### config.mk
export PLATFORM = ihp-sg13g2
export DESIGN_NAME = fetch_queue_flat
export DESIGN_NICKNAME = d
export VERILOG_FILES = /design/src/rtl/fetch_pkg.sv /design/src/rtl/fetch_queue_if.sv /design/src/rtl/fetch_fifo.sv /design/src/rtl/fetch_queue.sv /design/src/flat_wrapper.sv
export SDC_FILE = /design/constraint.sdc
export NUM_CORES = 1
export LEC_CHECK = 0
export BUFFER_PORTS_ARGS = -buffer_cell sg13g2_buf_2
export CAP_MARGIN = 15
export CORE_MARGIN = 30
export CORE_UTILIZATION = 55
export CTS_BUF_LIST = sg13g2_buf_4 sg13g2_buf_8
export DETAILED_ROUTE_END_ITERATION = 7
export PLACE_DENSITY = 0.87
export SETUP_SLACK_MARGIN = 0.02
export SLEW_MARGIN = 20
export SYNTH_ARGS = -nofsm -noshare
export SYNTH_HDL_FRONTEND = slang
export SYNTH_SLANG_ARGS = --single-unit
### constraint.sdc
create_clock -name clk -period 1.7 [get_ports clk]
set_input_delay 0.085 -clock clk [delete_from_list [all_inputs] [get_ports clk]]
set_output_delay 0.085 -clock clk [all_outputs]
set_load 0.005 [all_outputs]
### src/rtl/fetch_pkg.sv
// Shared types and constants for the instruction-fetch queue.
package fetch_pkg;

   localparam int unsigned XLEN             = 32;
   localparam int unsigned INSTR_BYTES      = 4;
   localparam logic [XLEN-1:0] RESET_PC_DEFAULT = 32'h0000_0000;

   typedef struct packed {
      logic [XLEN-1:0] pc;
      logic [XLEN-1:0] instr;
   } fetch_entry_t;

endpackage

### src/rtl/fetch_queue_if.sv
// Fetch stage bus: execute redirect, instruction memory port and decode-side handshake.
interface fetch_queue_if #(
   parameter int unsigned WIDTH = 32
);
   logic             redirect;
   logic [WIDTH-1:0] redirect_pc;
   logic             imem_req;
   logic [WIDTH-1:0] imem_addr;
   logic [WIDTH-1:0] imem_rdata;
   logic             out_valid;
   logic             out_ready;
   logic [WIDTH-1:0] out_instr;
   logic [WIDTH-1:0] out_pc;
   logic [WIDTH-1:0] out_pc_plus4;

   modport master (
      input  redirect, redirect_pc, imem_rdata, out_ready,
      output imem_req, imem_addr, out_valid, out_instr, out_pc, out_pc_plus4
   );

   modport slave (
      output redirect, redirect_pc, imem_rdata, out_ready,
      input  imem_req, imem_addr, out_valid, out_instr, out_pc, out_pc_plus4
   );
endinterface

### src/rtl/fetch_fifo.sv
// Synchronous FIFO of fetched entries with flush; head is read straight from storage.
module fetch_fifo #(
   parameter int unsigned DEPTH   = 4,
   parameter type         entry_t = fetch_pkg::fetch_entry_t,
   localparam int unsigned PW     = $clog2(DEPTH),
   localparam int unsigned CW     = $clog2(DEPTH + 1)
) (
   input  logic          clk,
   input  logic          rst,
   input  logic          push,
   input  entry_t        push_data,
   input  logic          pop,
   input  logic          flush,
   output logic [CW-1:0] count,
   output entry_t        head
);

   entry_t        mem [DEPTH];
   logic [PW-1:0] rd_ptr;
   logic [PW-1:0] wr_ptr;
   logic          pop_ok;

   assign pop_ok = pop && (count != '0);
   assign head   = mem[rd_ptr];

   always_ff @(posedge clk) begin
      if (push && !flush) mem[wr_ptr] <= push_data;
   end

   // Flush wins over any push/pop in the same cycle.
   always_ff @(posedge clk or negedge rst) begin
      if (!rst) begin
         rd_ptr <= '0;
         wr_ptr <= '0;
         count  <= '0;
      end else if (flush) begin
         rd_ptr <= '0;
         wr_ptr <= '0;
         count  <= '0;
      end else begin
         assert (!(push && count == CW'(DEPTH)));
         if (push)   wr_ptr <= wr_ptr + PW'(1);
         if (pop_ok) rd_ptr <= rd_ptr + PW'(1);
         case ({push, pop_ok})
            2'b10:   count <= count + CW'(1);
            2'b01:   count <= count - CW'(1);
            default: count <= count;
         endcase
      end
   end

endmodule

### src/rtl/fetch_queue.sv
// Buffered fetch stage: owns the PC, issues sequential fetches and queues returns for decode.
module fetch_queue
   import fetch_pkg::*;
#(
   parameter int unsigned      WIDTH    = 32,
   parameter int unsigned      DEPTH    = 4,
   parameter logic [WIDTH-1:0] RESET_PC = WIDTH'(RESET_PC_DEFAULT)
) (
   input logic           clk,
   input logic           rst,
   fetch_queue_if.master bus
);

   typedef struct packed {
      logic [WIDTH-1:0] pc;
      logic [WIDTH-1:0] instr;
   } entry_t;

   localparam int unsigned CW = $clog2(DEPTH + 1);

   logic [WIDTH-1:0] pc_q;
   logic [WIDTH-1:0] inflight_pc_q;
   logic             inflight_q;
   logic [CW-1:0]    count;
   logic [CW:0]      occupancy;
   logic             issue;
   logic             push;
   logic             pop;
   entry_t           push_data;
   entry_t           head;

   // Reserve a slot for the in-flight word so a return never finds the FIFO full.
   assign occupancy = {1'b0, count} + (CW+1)'(inflight_q);
   assign issue     = !bus.redirect && (occupancy < (CW+1)'(DEPTH));
   assign push      = inflight_q && !bus.redirect;
   assign pop       = bus.out_valid && bus.out_ready;
   assign push_data = '{pc: inflight_pc_q, instr: bus.imem_rdata};

   assign bus.imem_req     = rst && issue;
   assign bus.imem_addr    = pc_q;
   assign bus.out_valid    = (count != '0);
   assign bus.out_instr    = head.instr;
   assign bus.out_pc       = head.pc;
   assign bus.out_pc_plus4 = head.pc + WIDTH'(INSTR_BYTES);

   always_ff @(posedge clk or negedge rst) begin
      if (!rst) begin
         pc_q          <= RESET_PC;
         inflight_q    <= 1'b0;
         inflight_pc_q <= RESET_PC;
      end else if (bus.redirect) begin
         pc_q       <= {bus.redirect_pc[WIDTH-1:2], 2'b00};
         inflight_q <= 1'b0;
      end else if (issue) begin
         pc_q          <= pc_q + WIDTH'(INSTR_BYTES);
         inflight_q    <= 1'b1;
         inflight_pc_q <= pc_q;
      end else begin
         inflight_q <= 1'b0;
      end
   end

   fetch_fifo #(
      .DEPTH   (DEPTH),
      .entry_t (entry_t)
   ) u_fifo (
      .clk       (clk),
      .rst       (rst),
      .push      (push),
      .push_data (push_data),
      .pop       (pop),
      .flush     (bus.redirect),
      .count     (count),
      .head      (head)
   );

endmodule

### src/flat_wrapper.sv
// flat-port wrapper written by rule: the top's interface ports become plain ports
module fetch_queue_flat import fetch_pkg::*;
#(
   parameter int unsigned      WIDTH    = 32,
   parameter int unsigned      DEPTH    = 4,
   parameter logic [WIDTH-1:0] RESET_PC = WIDTH'(RESET_PC_DEFAULT)
)
  (clk, rst, bus_redirect, bus_redirect_pc, bus_imem_rdata, bus_out_ready, bus_imem_req, bus_imem_addr, bus_out_valid, bus_out_instr, bus_out_pc, bus_out_pc_plus4);
  fetch_queue_if #(.WIDTH(WIDTH)) bus_i ();
  input logic clk;
  input logic rst;
  input wire logic [$bits(bus_i.redirect)-1:0] bus_redirect;
  input wire logic [$bits(bus_i.redirect_pc)-1:0] bus_redirect_pc;
  input wire logic [$bits(bus_i.imem_rdata)-1:0] bus_imem_rdata;
  input wire logic [$bits(bus_i.out_ready)-1:0] bus_out_ready;
  output wire logic [$bits(bus_i.imem_req)-1:0] bus_imem_req;
  output wire logic [$bits(bus_i.imem_addr)-1:0] bus_imem_addr;
  output wire logic [$bits(bus_i.out_valid)-1:0] bus_out_valid;
  output wire logic [$bits(bus_i.out_instr)-1:0] bus_out_instr;
  output wire logic [$bits(bus_i.out_pc)-1:0] bus_out_pc;
  output wire logic [$bits(bus_i.out_pc_plus4)-1:0] bus_out_pc_plus4;
  assign bus_i.redirect = bus_redirect;
  assign bus_i.redirect_pc = bus_redirect_pc;
  assign bus_i.imem_rdata = bus_imem_rdata;
  assign bus_i.out_ready = bus_out_ready;
  assign bus_imem_req = bus_i.imem_req;
  assign bus_imem_addr = bus_i.imem_addr;
  assign bus_out_valid = bus_i.out_valid;
  assign bus_out_instr = bus_i.out_instr;
  assign bus_out_pc = bus_i.out_pc;
  assign bus_out_pc_plus4 = bus_i.out_pc_plus4;
  fetch_queue #(.WIDTH(WIDTH), .DEPTH(DEPTH), .RESET_PC(RESET_PC)) u_core (.clk(clk), .rst(rst), .bus(bus_i));
endmodule
# After elaboration in Yosys (flattened, before gate mapping)
# Memory sizes are Yosys's and may differ from the RTL's.
# Index checks and enable logic that the tools add are counted.
# totals
mem_count	1
elab_cells	43
ram_bits	256
reg_bits	72
# memory_table
name	depth	width	rd	rd_clocked_by_memory_dff	wr	line	text
u_core.u_fifo.mem	4	64	1	0	1	fetch_fifo.sv:18	entry_t mem [DEPTH];
# classes
bitwise_logic	1
add_sub_neg	7
eq_ne	2
order_cmp	1
n_reduce_logical	13
n_mux	12
# ops
cell	count
32-bit by 3-bit adder with 32-bit output, second input constant	2
32-bit 2-to-1 mux	2
2-bit 2-to-1 mux	4
1-bit logical AND	6
3-bit one-hot mux with 2 select lines	1
2-bit nonzero test	3
3-bit nonzero test	2
2-bit by 1-bit adder with 2-bit output, second input constant	2
3-bit by 1-bit adder with 4-bit output	1
4-bit by 3-bit < comparator with 1-bit output, second input constant	1
1-bit 2-to-1 mux	4
3-bit by 1-bit adder with 3-bit output, second input constant	1
3-bit 2-to-1 mux	1
3-bit by 1-bit subtractor with 3-bit output, second input constant	1
2-bit by 1-bit == test with 1-bit output, second input constant	1
2-bit == test, second input constant	1
2-bit AND reduction	1
1-bit zero test	1
1-bit NOT	1

# Longest topological paths before layout
# Gate-level depths: netlist of run 1.
# logic_depth
ltp_word	6
ltp_mapped	9
mapped_depth_nobuf	5

# By module
# From an unflattened synthesis of run 1, not the netlist that was laid out.
# hier_totals
hier_cells	1016
area_unflattened_um2	27658.7
# modules_own_cells
mod	cells_each	n_inst	area_per_inst_um2	seq_area_each_um2
fetch_fifo	672	1	21524.2	12884.1
fetch_queue	344	1	6134.5	2988.3

# Worst setup path after synthesis of run 1
# Ideal clock, no wire load.
# synth_path
path_kind	flip-flop to output port
startpoint	register u_core.u_fifo.rd_ptr[0]
endpoint	output bus_out_pc_plus4[26]
setup_slack_ns	0.228
arrival_time_ns	1.387
path_buffers	3
path_stages_with_launch	9
required_ns	1.615
cell_sequence	dfrbpq_1 -> buf_16 -> buf_16 -> mux4_1 -> nand3_1 -> nor4_2 -> buf_8 -> nand4_1 -> xnor2_1
# synth_via
elab_chain_len	2
# synth_rtl
element	line	text
from (decl)	fetch_fifo.sv:19	logic [PW-1:0] rd_ptr;
from (signal assigned)	fetch_fifo.sv:43	if (pop_ok) rd_ptr <= rd_ptr + PW'(1);
memory read 4 x 64 bit	n/a	
via bus_out_pc[8]	flat_wrapper.sv:20	output wire logic [$bits(bus_i.out_pc)-1:0] bus_out_pc;
32-bit by 3-bit adder with 32-bit output	fetch_queue.sv:44	assign bus.out_pc_plus4 = head.pc + WIDTH'(INSTR_BYTES);
to (decl)	flat_wrapper.sv:21	output wire logic [$bits(bus_i.out_pc_plus4)-1:0] bus_out_pc_plus4;
# The timed path passes the listed nets, and every way through them passes these cells.

# Worst setup path in the final report of run 1
# layout_path
startpoint	register u_core.u_fifo.rd_ptr[0]
endpoint	output bus_out_pc_plus4[30]
# layout_via
elab_chain_len	2
# layout_rtl
element	line
memory read 4 x 64 bit	n/a
32-bit by 3-bit adder with 32-bit output	fetch_queue.sv:44
# Every way passes these cells.

==> results.sh, run 1 <==
export IMPL_ios=198
export IMPL_finalCritPeriodShare_pct=108
export IMPL_htree_num_levels=3
export IMPL_grt_pass1_vias=10300
export IMPL_num_vias=9624
export IMPL_final_cell_area_sq_um=32900
export IMPL_coreArea_sq_um=47100
export IMPL_finClkSkew_ps=10.6
export IMPL_placedCellCount=1508
export IMPL_area_delta_synth_final_pct=24.9
export IMPL_fmax_mhz=545
export IMPL_die_area_sq_um=77700
export IMPL_tap_cells=0
export IMPL_hold_path_class="in -> reg"
export IMPL_antenna_found_initial=0
export IMPL_cap_violations=0
export IMPL_critPathArrivalTime_ps=1750
export IMPL_grtUsageTotal_pct=8.64
export IMPL_placed_area_sq_um=30400
export IMPL_syn_inst=998
export IMPL_cts_sinks=316
export IMPL_status="complete, but fails checks"
export IMPL_peakVddDrop_uv=8060
export IMPL_dp_slack_ps=-33.4
export IMPL_critPathSlowestCell="dfrbpq_2"
export IMPL_cts_tree="built"
export IMPL_total_power_w=0.0221
export IMPL_die_height_um=279
export IMPL_initial_core_util_pct=56.0
export IMPL_violations="setup timing"
export IMPL_worstPathMaxFanout=8
export IMPL_end_kind="output port"
export IMPL_power_leakage_nw=1140
export IMPL_ys_seq_elements=316
export IMPL_gr_total_overflow=0
export IMPL_io_buffers=189
export IMPL_first_pass_iters=4
export IMPL_yosysUniqueCellTypes=33
export IMPL_drive_above_1_share_pct=18.3
export IMPL_via_per_inst=5.86
export IMPL_critPathTopFamily="buffers and inverters"
export IMPL_mostFrequentLayoutCell="dfrbpq_1"
export IMPL_cts_buffers=49
export IMPL_period_minus_slack_ps=1830
export IMPL_slew_headroom_pct=80.0
export IMPL_worst_slack_ps=-134
export IMPL_ant_nets=0
export IMPL_cts_root_buf="buf_8"
export IMPL_setup_viol=24
export IMPL_fin_nets=1710
export IMPL_drc=0
export IMPL_critical_path_class="reg -> out"
export IMPL_drv_fanout=0
export IMPL_fin_setup_tns_ps=-1960
export IMPL_rsz0062_at_grt="true"
export IMPL_layout_common_cells="dfrbpq_1 (314), mux2_1 (280), tiehi (248)"
export IMPL_drtIter0Drc=429
export IMPL_grt_max_degree=9
export IMPL_netlist_area_sq_um=26300
export IMPL_worstSetupStartpointType="flip-flop"
export IMPL_cp_num_buf_inv=5
export IMPL_power_density_nw_per_um2=673
export IMPL_hpwlAfterDp_um=40000
export IMPL_dieWidth_um=279
export IMPL_cts_clk_slew_worst_paths_ps=30
export IMPL_cts_buffer_depth=3
export IMPL_drt_total_wl_um=52700
export IMPL_slew_viol_final=0
export IMPL_critPathRequiredTime_ps=1620
export IMPL_finalHoldViolations=0
export IMPL_crit_chain="buf_1 -> mux4_1 -> nand3_1 -> buf_4 -> nor4_2 -> buf_2 -> buf_4 -> nand4_1 -> xnor2_1 -> buf_2"
export IMPL_fin_cells=1641
export IMPL_ys_seq_area_share_pct=58.8
export IMPL_clkLatencyLatePin_ps=290
export IMPL_postSynthAreaPerCell_sq_um=26.4
export IMPL_crit_path_max_incr_delay_ps=220
export IMPL_tightestPinTransition_ps=502
export IMPL_wl_per_cell_um=32.1
export IMPL_diodes=0
export IMPL_grt_pass1_wl_um=77600
export IMPL_synth_warnings=1
export IMPL_routabilityCongestion=0.538
export IMPL_rows=57
[synth_stat cells, drive strengths merged]
library cell  instances  area [sq um]
nand3                22           200
inv                  10          54.4
xnor2                46           668
buf                  80           737
a21o                  1          12.7
tielo                 1          7.26
mux4                 62          2360
nand2                49           356
nand2b                3          27.2
nor2                 16           116
nor2b                 4          36.3
or2                   1          9.07
o21ai                28           254
nand3b                2          25.4
nor4                 12           142
and2                  7          63.5
tiehi                 1          7.26
a21oi                 2          18.1
nor3                 13           125
dfrbpq              316         15500
nand4                16           174
xor2                 18           261
or4                   1          14.5
and3                  1          12.7
and4                  5          72.6
or3                   1          12.7
mux2                280          5080
[metrics by stage]
| step | hold WS [ps] | util, % |
|---|---|---|
| after floorplan | 182 | - |
| after global placement | 251 | 64.6 |
| after detailed placement | 255 | 64.6 |
| after CTS | 0.176 | 69.3 |
| after global routing | 0.483 | 69.9 |
| final | 20.6 | 69.9 |
[cell families after synthesis]
logic type	Yosys count	synth area share, %
AOI/OAI and AO/OA	31	1.08
xor gates and xnor gates	64	3.53
and+or+nand+nor	153	5.26
buffers and inverters	90	3.00
muxes	342	28.3
other	2	0.0551
DFF	316	58.8
[where the power goes]
part | internal (W) | switching [W]
Combinational | 0.00277 | 0.00171
Sequential | 0.0129 | 0.000883
Clock | 0.00213 | 0.00175
Total | 0.0178 | 0.00434
[final cells by class]
class                           instances  area, sq um
Clock inverter                          1         10.9
Clock buffer                           49         1160
Timing Repair Buffer                  421         4250
Sequential cell                       316        15500
Inverter                               10         56.2
Multi-Input combinational cell        590        10100
Fill cell                            1913        14200
Tie cell                              254         1840
[registers in the layout, summed over array words and instances (netlist names)]
signal	cells
u_core.bus.imem_addr	30
u_core.inflight_pc_q	30
u_core.inflight_q	1
u_core.u_fifo.count	3
u_core.u_fifo.mem	248
u_core.u_fifo.rd_ptr	2
u_core.u_fifo.wr_ptr	2
[worst register-to-register path, stage by stage (launching register included)]
cell,delay (ps)
dfrbpq_1,240
nand4_1,250
buf_1,140
nor4_1,400
nand2_1,160
xor2_1,140
o21ai_1,140
[what timing repair did]
action,in CTS,in global routing
endpoints found under the setup margin,44,46
setup buffers,12,13
endpoints found under the hold margin,84,18
pin swaps,19,12
hold buffers,52,7
gates resized for setup,21,12
[layer usage]
layer / vias up / routed length [um] / track usage (%) / part of all wire [%]
Metal1: 4978 / - / - / -
Metal2: 4435 / 29100 / 22.3 / 55
Metal3: 211 / 21600 / 12.8 / 41
Metal4: 0 / 2040 / 0.526 / 3.9
Metal5: - / 0 / 0 / 0
[path summary, 6_finish.rpt]
check	from	endpoint	slack [ps]	depth (start not counted)
setup reg to reg	u_core.bus.imem_addr[5]	u_core.bus.imem_addr[12]	70	6
hold / removal	bus_redirect_pc[21]	u_core.bus.imem_addr[21]	20	3
max in group asynchronous	rst	u_core.inflight_pc_q[31]	1130	3
setup / recovery	u_core.u_fifo.rd_ptr[0]	bus_out_pc_plus4[30]	-130	10
min in group asynchronous	rst	u_core.inflight_pc_q[14]	170	2
hold reg to reg	u_core.u_fifo.mem[0][46]	u_core.u_fifo.mem[0][46]	320	1
Power figures use the tool's default switching activity.
==> inputs of run 2 (changes only) <==
- clock period: 1.7 -> 1.9 ns (I/O delays scaled with it)
==> run 2 against run 1 <==
Effect of this change: the flow now finishes without violations; sequential cell count stayed put; register-to-register slack better by 130 ps; worst setup slack improved by 170 ps; critical path depth rose by 1; design area down 1.6%; utilization shrank 1.1 points; critical endpoint is now bus_out_pc_plus4[22]; largest power group unchanged.
==> results.sh, run 2 (synthesis gave the netlist of run 1 again) <==
export IMPL_power_leakage_nw=1160
export IMPL_tightestPinTransition_ps=559
export IMPL_rows=57
export IMPL_routabilityCongestion=0.535
export IMPL_critPathSlowestCell="mux4_1"
export IMPL_startpoint="u_core.u_fifo.rd_ptr[0]"
export IMPL_diodes=0
export IMPL_first_pass_iters=5
export IMPL_cts_buffers=49
export IMPL_die_height_um=279
export IMPL_mostFrequentLayoutCell="dfrbpq_1"
export IMPL_r2r_end="u_core.bus.imem_addr[17]"
export IMPL_cts_clk_slew_worst_paths_ps=30
export IMPL_tap_cells=0
export IMPL_crit_chain="buf_8 -> buf_4 -> mux4_1 -> nand3_1 -> buf_4 -> nor4_2 -> buf_4 -> buf_8 -> nand4_1 -> xnor2_1 -> buf_2"
export IMPL_clkLatencyLatePin_ps=290
export IMPL_gr_total_overflow=0
export IMPL_via_per_inst=5.92
export IMPL_ios=198
export IMPL_setup_viol=0
export IMPL_largest_reg_flops=248
export IMPL_drv_fanout=0
export IMPL_worstPathMaxFanout=8
export IMPL_worstSetupStartpointType="flip-flop"
export IMPL_initial_core_util_pct=56.0
export IMPL_end_kind="output port"
export IMPL_cts_sinks=316
export IMPL_period_minus_slack_ps=1860
export IMPL_slew_viol_final=0
export IMPL_wl_per_cell_um=33.4
export IMPL_htree_num_levels=3
export IMPL_finalCritPeriodShare_pct=97.9
export IMPL_status="finished clean"
export IMPL_ant_nets=0
export IMPL_rrSetupSlack_ps=200
export IMPL_worst_path_stages=11
export IMPL_post_route_util_pct=68.8
export IMPL_worst_slack_ps=39.8
export IMPL_hold_path_class="in -> reg"
export IMPL_finalHoldViolations=0
export IMPL_max_flop_register="u_core.u_fifo.mem"
export IMPL_grt_pass1_wl_um=77700
export IMPL_critical_path_class="reg -> out"
export IMPL_reg2reg_depth=5
export IMPL_io_buffers=189
export IMPL_grtUsageTotal_pct=8.71
export IMPL_cts_buffer_depth=3
export IMPL_die_area_sq_um=77700
export IMPL_area_delta_synth_final_pct=22.9
export IMPL_r2r_start="u_core.u_fifo.count[2]"
export IMPL_fin_nets=1667
export IMPL_coreArea_sq_um=47100
export IMPL_rsz0062_at_grt="true"
export IMPL_layout_common_cells="dfrbpq_1 (314), mux2_1 (280), tiehi (248)"
export IMPL_dp_slack_ps=92.4
export IMPL_num_vias=9454
export IMPL_critPathArrivalTime_ps=1770
export IMPL_crit_path_max_incr_delay_ps=210
export IMPL_antenna_found_initial=0
export IMPL_hpwlAfterDp_um=39900
export IMPL_grt_pass1_vias=10100
export IMPL_drc=0
export IMPL_total_power_w=0.0198
export IMPL_final_cell_area_sq_um=32400
export IMPL_placed_area_sq_um=30200
export IMPL_slew_headroom_pct=77.7
export IMPL_drtIter0Drc=504
export IMPL_crit_top_cell="buf_4"
export IMPL_dieWidth_um=279
export IMPL_cts_tree="built"
export IMPL_endpoint="bus_out_pc_plus4[22]"
export IMPL_hold_slack_ps=31.3
export IMPL_peakVddDrop_uv=7080
export IMPL_grt_max_degree=9
export IMPL_cap_violations=0
export IMPL_critPathTopFamily="buffers and inverters"
export IMPL_finClkSkew_ps=12.2
export IMPL_fmax_mhz=538
export IMPL_drt_total_wl_um=53400
export IMPL_drive_above_1_share_pct=18.1
export IMPL_power_density_nw_per_um2=611
export IMPL_critPathRequiredTime_ps=1800
export IMPL_cp_num_buf_inv=6
export IMPL_cts_root_buf="buf_8"
-- run 2: area by class of cell --
type | count | area [sq um]
clock buffers | 49 | 1160
tie cells | 254 | 1840
repair buffers | 378 | 3730
fillers | 1979 | 14700
inverters | 10 | 54.4
flip-flops and latches | 316 | 15500
multi-input cells | 590 | 10100
clock inverters | 1 | 10.9
-- run 2: worst register-to-register path: stages, from the launching register on --
cell	delay, ps
dfrbpq_1	270
nand3b_1	320
nor3_1	470
nand4_1	230
xor2_1	150
o21ai_1	120
-- run 2: report_power, final --
group | internal [W] | switching, W
registers | 0.0115 | 0.000800
clock network | 0.00191 | 0.00158
logic | 0.00240 | 0.00152
total | 0.0158 | 0.00391
-- run 2: metal layers --
layer / GRT usage, % / up-vias / wire [um]
Metal5: 0 / - / 0
Metal4: 0.626 / 0 / 2290
Metal3: 13.0 / 248 / 21700
Metal2: 22.2 / 4329 / 29400
Metal1: - / 4877 / -
-- run 2: how the worst min path moves through the flow --
stage / to / depth (start not counted) / startpoint / slack [ps]
2_1_floorplan: u_core.bus.imem_addr[10] / 0 / rst / 190
3_3_place_gp: u_core.bus.imem_addr[3] / 3 / bus_redirect_pc[3] / 260
3_5_place_dp: u_core.bus.imem_addr[12] / 3 / bus_redirect_pc[12] / 270
4_1_cts: u_core.u_fifo.mem[3][14] / 2 / bus_imem_rdata[14] / 3
5_1_grt: u_core.u_fifo.mem[3][31] / 2 / bus_imem_rdata[31] / 0.4
6_report: u_core.u_fifo.mem[2][22] / 2 / bus_imem_rdata[22] / 30
-- run 2: through the flow --
step | cells | TNS (ps)
after floorplan | 1250 | 0
after global placement | 1479 | 0
after detailed placement | 1479 | 0
after CTS | 1577 | 0
after global routing | 1598 | -1150
final | 1598 | 0
-- run 2: timing repair --
action | in CTS | in global routing
gates cloned | 0 | 0
pin swaps | 7 | 17
setup endpoints to repair | 24 | 23
endpoints found under the hold margin | 30 | 14
setup buffers | 19 | 11
hold buffers | 29 | 10
resized for setup | 19 | 10
==> inputs of run 3 (changes only) <==
- CORE_UTILIZATION: 55 -> 35
- PLACE_DENSITY: 0.87 -> 0.62
==> run 3 against run 2 <==
Effect of this change: clock skew decreased by 3.3 ps; clock-buffer cell count unchanged; first-iteration DRC count decreased by 33%; clock power increased by 2%; critical path depth decreased by 2; design area increased by 1.4%; cell count increased by 2.0%; power increased by 0.32%; sequential cell count unchanged; critical path type unchanged; highest routed layer unchanged.
==> results.sh, run 3 (synthesis gave the netlist of run 1 again) <==
export IMPL_critPathSlowestCell="dfrbpq_2"
export IMPL_wl_metal2_um=29600
export IMPL_initial_core_util_pct=35.4
export IMPL_num_vias=9267
export IMPL_mostFrequentLayoutCell="dfrbpq_1"
export IMPL_hold_depth=3
export IMPL_route_metal3_wl_um=24000
export IMPL_fin_setup_tns_ps=0
export IMPL_cts_tree="built"
export IMPL_cts_buffers=49
export IMPL_end_kind="output port"
export IMPL_rows=72
export IMPL_drv_fanout=0
export IMPL_status="finished clean"
export IMPL_antenna_found_initial=0
export IMPL_dr_wl_metal4_um=970
export IMPL_grt_max_degree=9
export IMPL_hold_path_class="in -> reg"
export IMPL_crit_top_cell="buf_2"
export IMPL_setup_viol=0
export IMPL_ant_nets=0
export IMPL_finClkSkew_ps=8.84
export IMPL_drc=0
export IMPL_crit_path_max_incr_delay_ps=220
export IMPL_io_buffers=189
export IMPL_finalCritPeriodShare_pct=98.5
export IMPL_largest_reg_flops=248
export IMPL_peakVddDrop_uv=11600
export IMPL_cts_sinks=316
export IMPL_dp_slack_ps=16.8
export IMPL_period_minus_slack_ps=1870
export IMPL_routabilityCongestion=0.520
export IMPL_die_area_sq_um=112000
export IMPL_reg2reg_depth=6
export IMPL_critPathArrivalTime_ps=1780
export IMPL_ios=198
export IMPL_wl_per_cell_um=33.5
export IMPL_worstSetupStartpointType="flip-flop"
export IMPL_diodes=0
export IMPL_layout_common_cells="dfrbpq_1 (315), mux2_1 (280), tiehi (248)"
export IMPL_slew_headroom_pct=86.8
export IMPL_max_flop_register="u_core.u_fifo.mem"
export IMPL_drt_total_wl_um=54600
export IMPL_tap_cells=0
export IMPL_rsz0062_at_grt="true"
export IMPL_total_power_w=0.0198
export IMPL_via_per_inst=5.69
export IMPL_drive_above_1_share_pct=18.2
export IMPL_power_density_nw_per_um2=604
export IMPL_critical_path_class="reg -> out"
export IMPL_clkLatencyLatePin_ps=300
export IMPL_grtUsageTotal_pct=6.34
export IMPL_hold_slack_ps=50.4
export IMPL_worst_slack_ps=28.1
export IMPL_fin_nets=1697
export IMPL_power_leakage_nw=2820
export IMPL_finalHoldViolations=0
export IMPL_tightestPinTransition_ps=332
export IMPL_htree_num_levels=3
export IMPL_gr_total_overflow=0
export IMPL_worstPathMaxFanout=6
export IMPL_coreArea_sq_um=74500
export IMPL_cts_clk_slew_worst_paths_ps=30
export IMPL_final_cell_area_sq_um=32800
export IMPL_cts_root_buf="buf_8"
export IMPL_hpwlAfterDp_um=41600
export IMPL_grt_pass1_wl_um=80800
export IMPL_cts_buffer_depth=3
export IMPL_die_height_um=334
export IMPL_critPathRequiredTime_ps=1800
export IMPL_area_delta_synth_final_pct=24.6
export IMPL_slew_viol_final=0
export IMPL_fmax_mhz=534
export IMPL_placed_area_sq_um=30100
export IMPL_drtIter0Drc=337
export IMPL_first_pass_iters=4
export IMPL_crit_chain="buf_8 -> buf_16 -> mux4_1 -> nand3_1 -> nor4_2 -> buf_2 -> nand4_1 -> xnor2_1 -> buf_2"
export IMPL_grt_pass1_vias=10300
export IMPL_dieWidth_um=334
export IMPL_cap_violations=0
==> run 3: changes by cell type in the layout (fill, tap and decap cells not counted), moves of 2 or more <==
cell	previous run	this run
buf_2	211	217
buf_8	59	54
dlygate4sd3_1	39	63
inv_1	10	12
buf_4	7	11
==> run 3: layout make-up <==
cell class,instances,area [sq um]
clock inverters,3,18.1
inverters,10,54.4
repair buffers,408,4160
clock buffers,49,1160
fillers,4259,41700
flip-flops and latches,316,15500
tie cells,254,1840
multi-input cells,590,10100
==> run 3: what timing repair did <==
action                                  in CTS  in global routing
setup buffers                               18                 11
cloned                                       0                  0
hold buffers                                63                  0
resized for setup                           33                 12
pin swaps                                    9                  8
endpoints found under the setup margin      38                 66
hold endpoints to repair                   158                  0
==> run 3: metal layers <==
layer	part of all wire, %	global-route usage (%)
Metal4	1.8	0.189
Metal5	0	0
Metal3	44	10.2
Metal2	54	15.5
==> run 3: where the power goes <==
group,switching [W],internal (W),total (W)
clock network,0.00166,0.00191,0.00357
logic,0.00153,0.00244,0.00397
registers,0.000748,0.0115,0.0123
==> run 3: path summary, 6_finish.rpt <==
check,start,end,slack (ps)
worst min-delay path,bus_redirect,u_core.bus.imem_addr[31],50
worst max register to register,u_core.bus.imem_addr[6],u_core.bus.imem_addr[30],300
min in group asynchronous,rst,u_core.inflight_pc_q[11],370
worst max-delay path,u_core.u_fifo.rd_ptr[0],bus_out_pc_plus4[22],30
max in group asynchronous,rst,u_core.bus.imem_addr[11],1000
worst min register to register,u_core.u_fifo.mem[0][59],u_core.u_fifo.mem[0][59],320
==> run 3: critical path: cells and delay by family, from the launching register on <==
family        cells  cell delay, ps
simple gates      3             500
buf+inv           4             430
flops             1             220
mux               1             200
xor+xnor          1             120
==> run 3: stage by stage <==
stage | cells | util, %
finish | 1630 | 44.1
detailed placement | 1486 | 40.5
floorplan | 1250 | -
CTS | 1619 | 43.8
global route | 1630 | 44.1
global placement | 1486 | 40.5
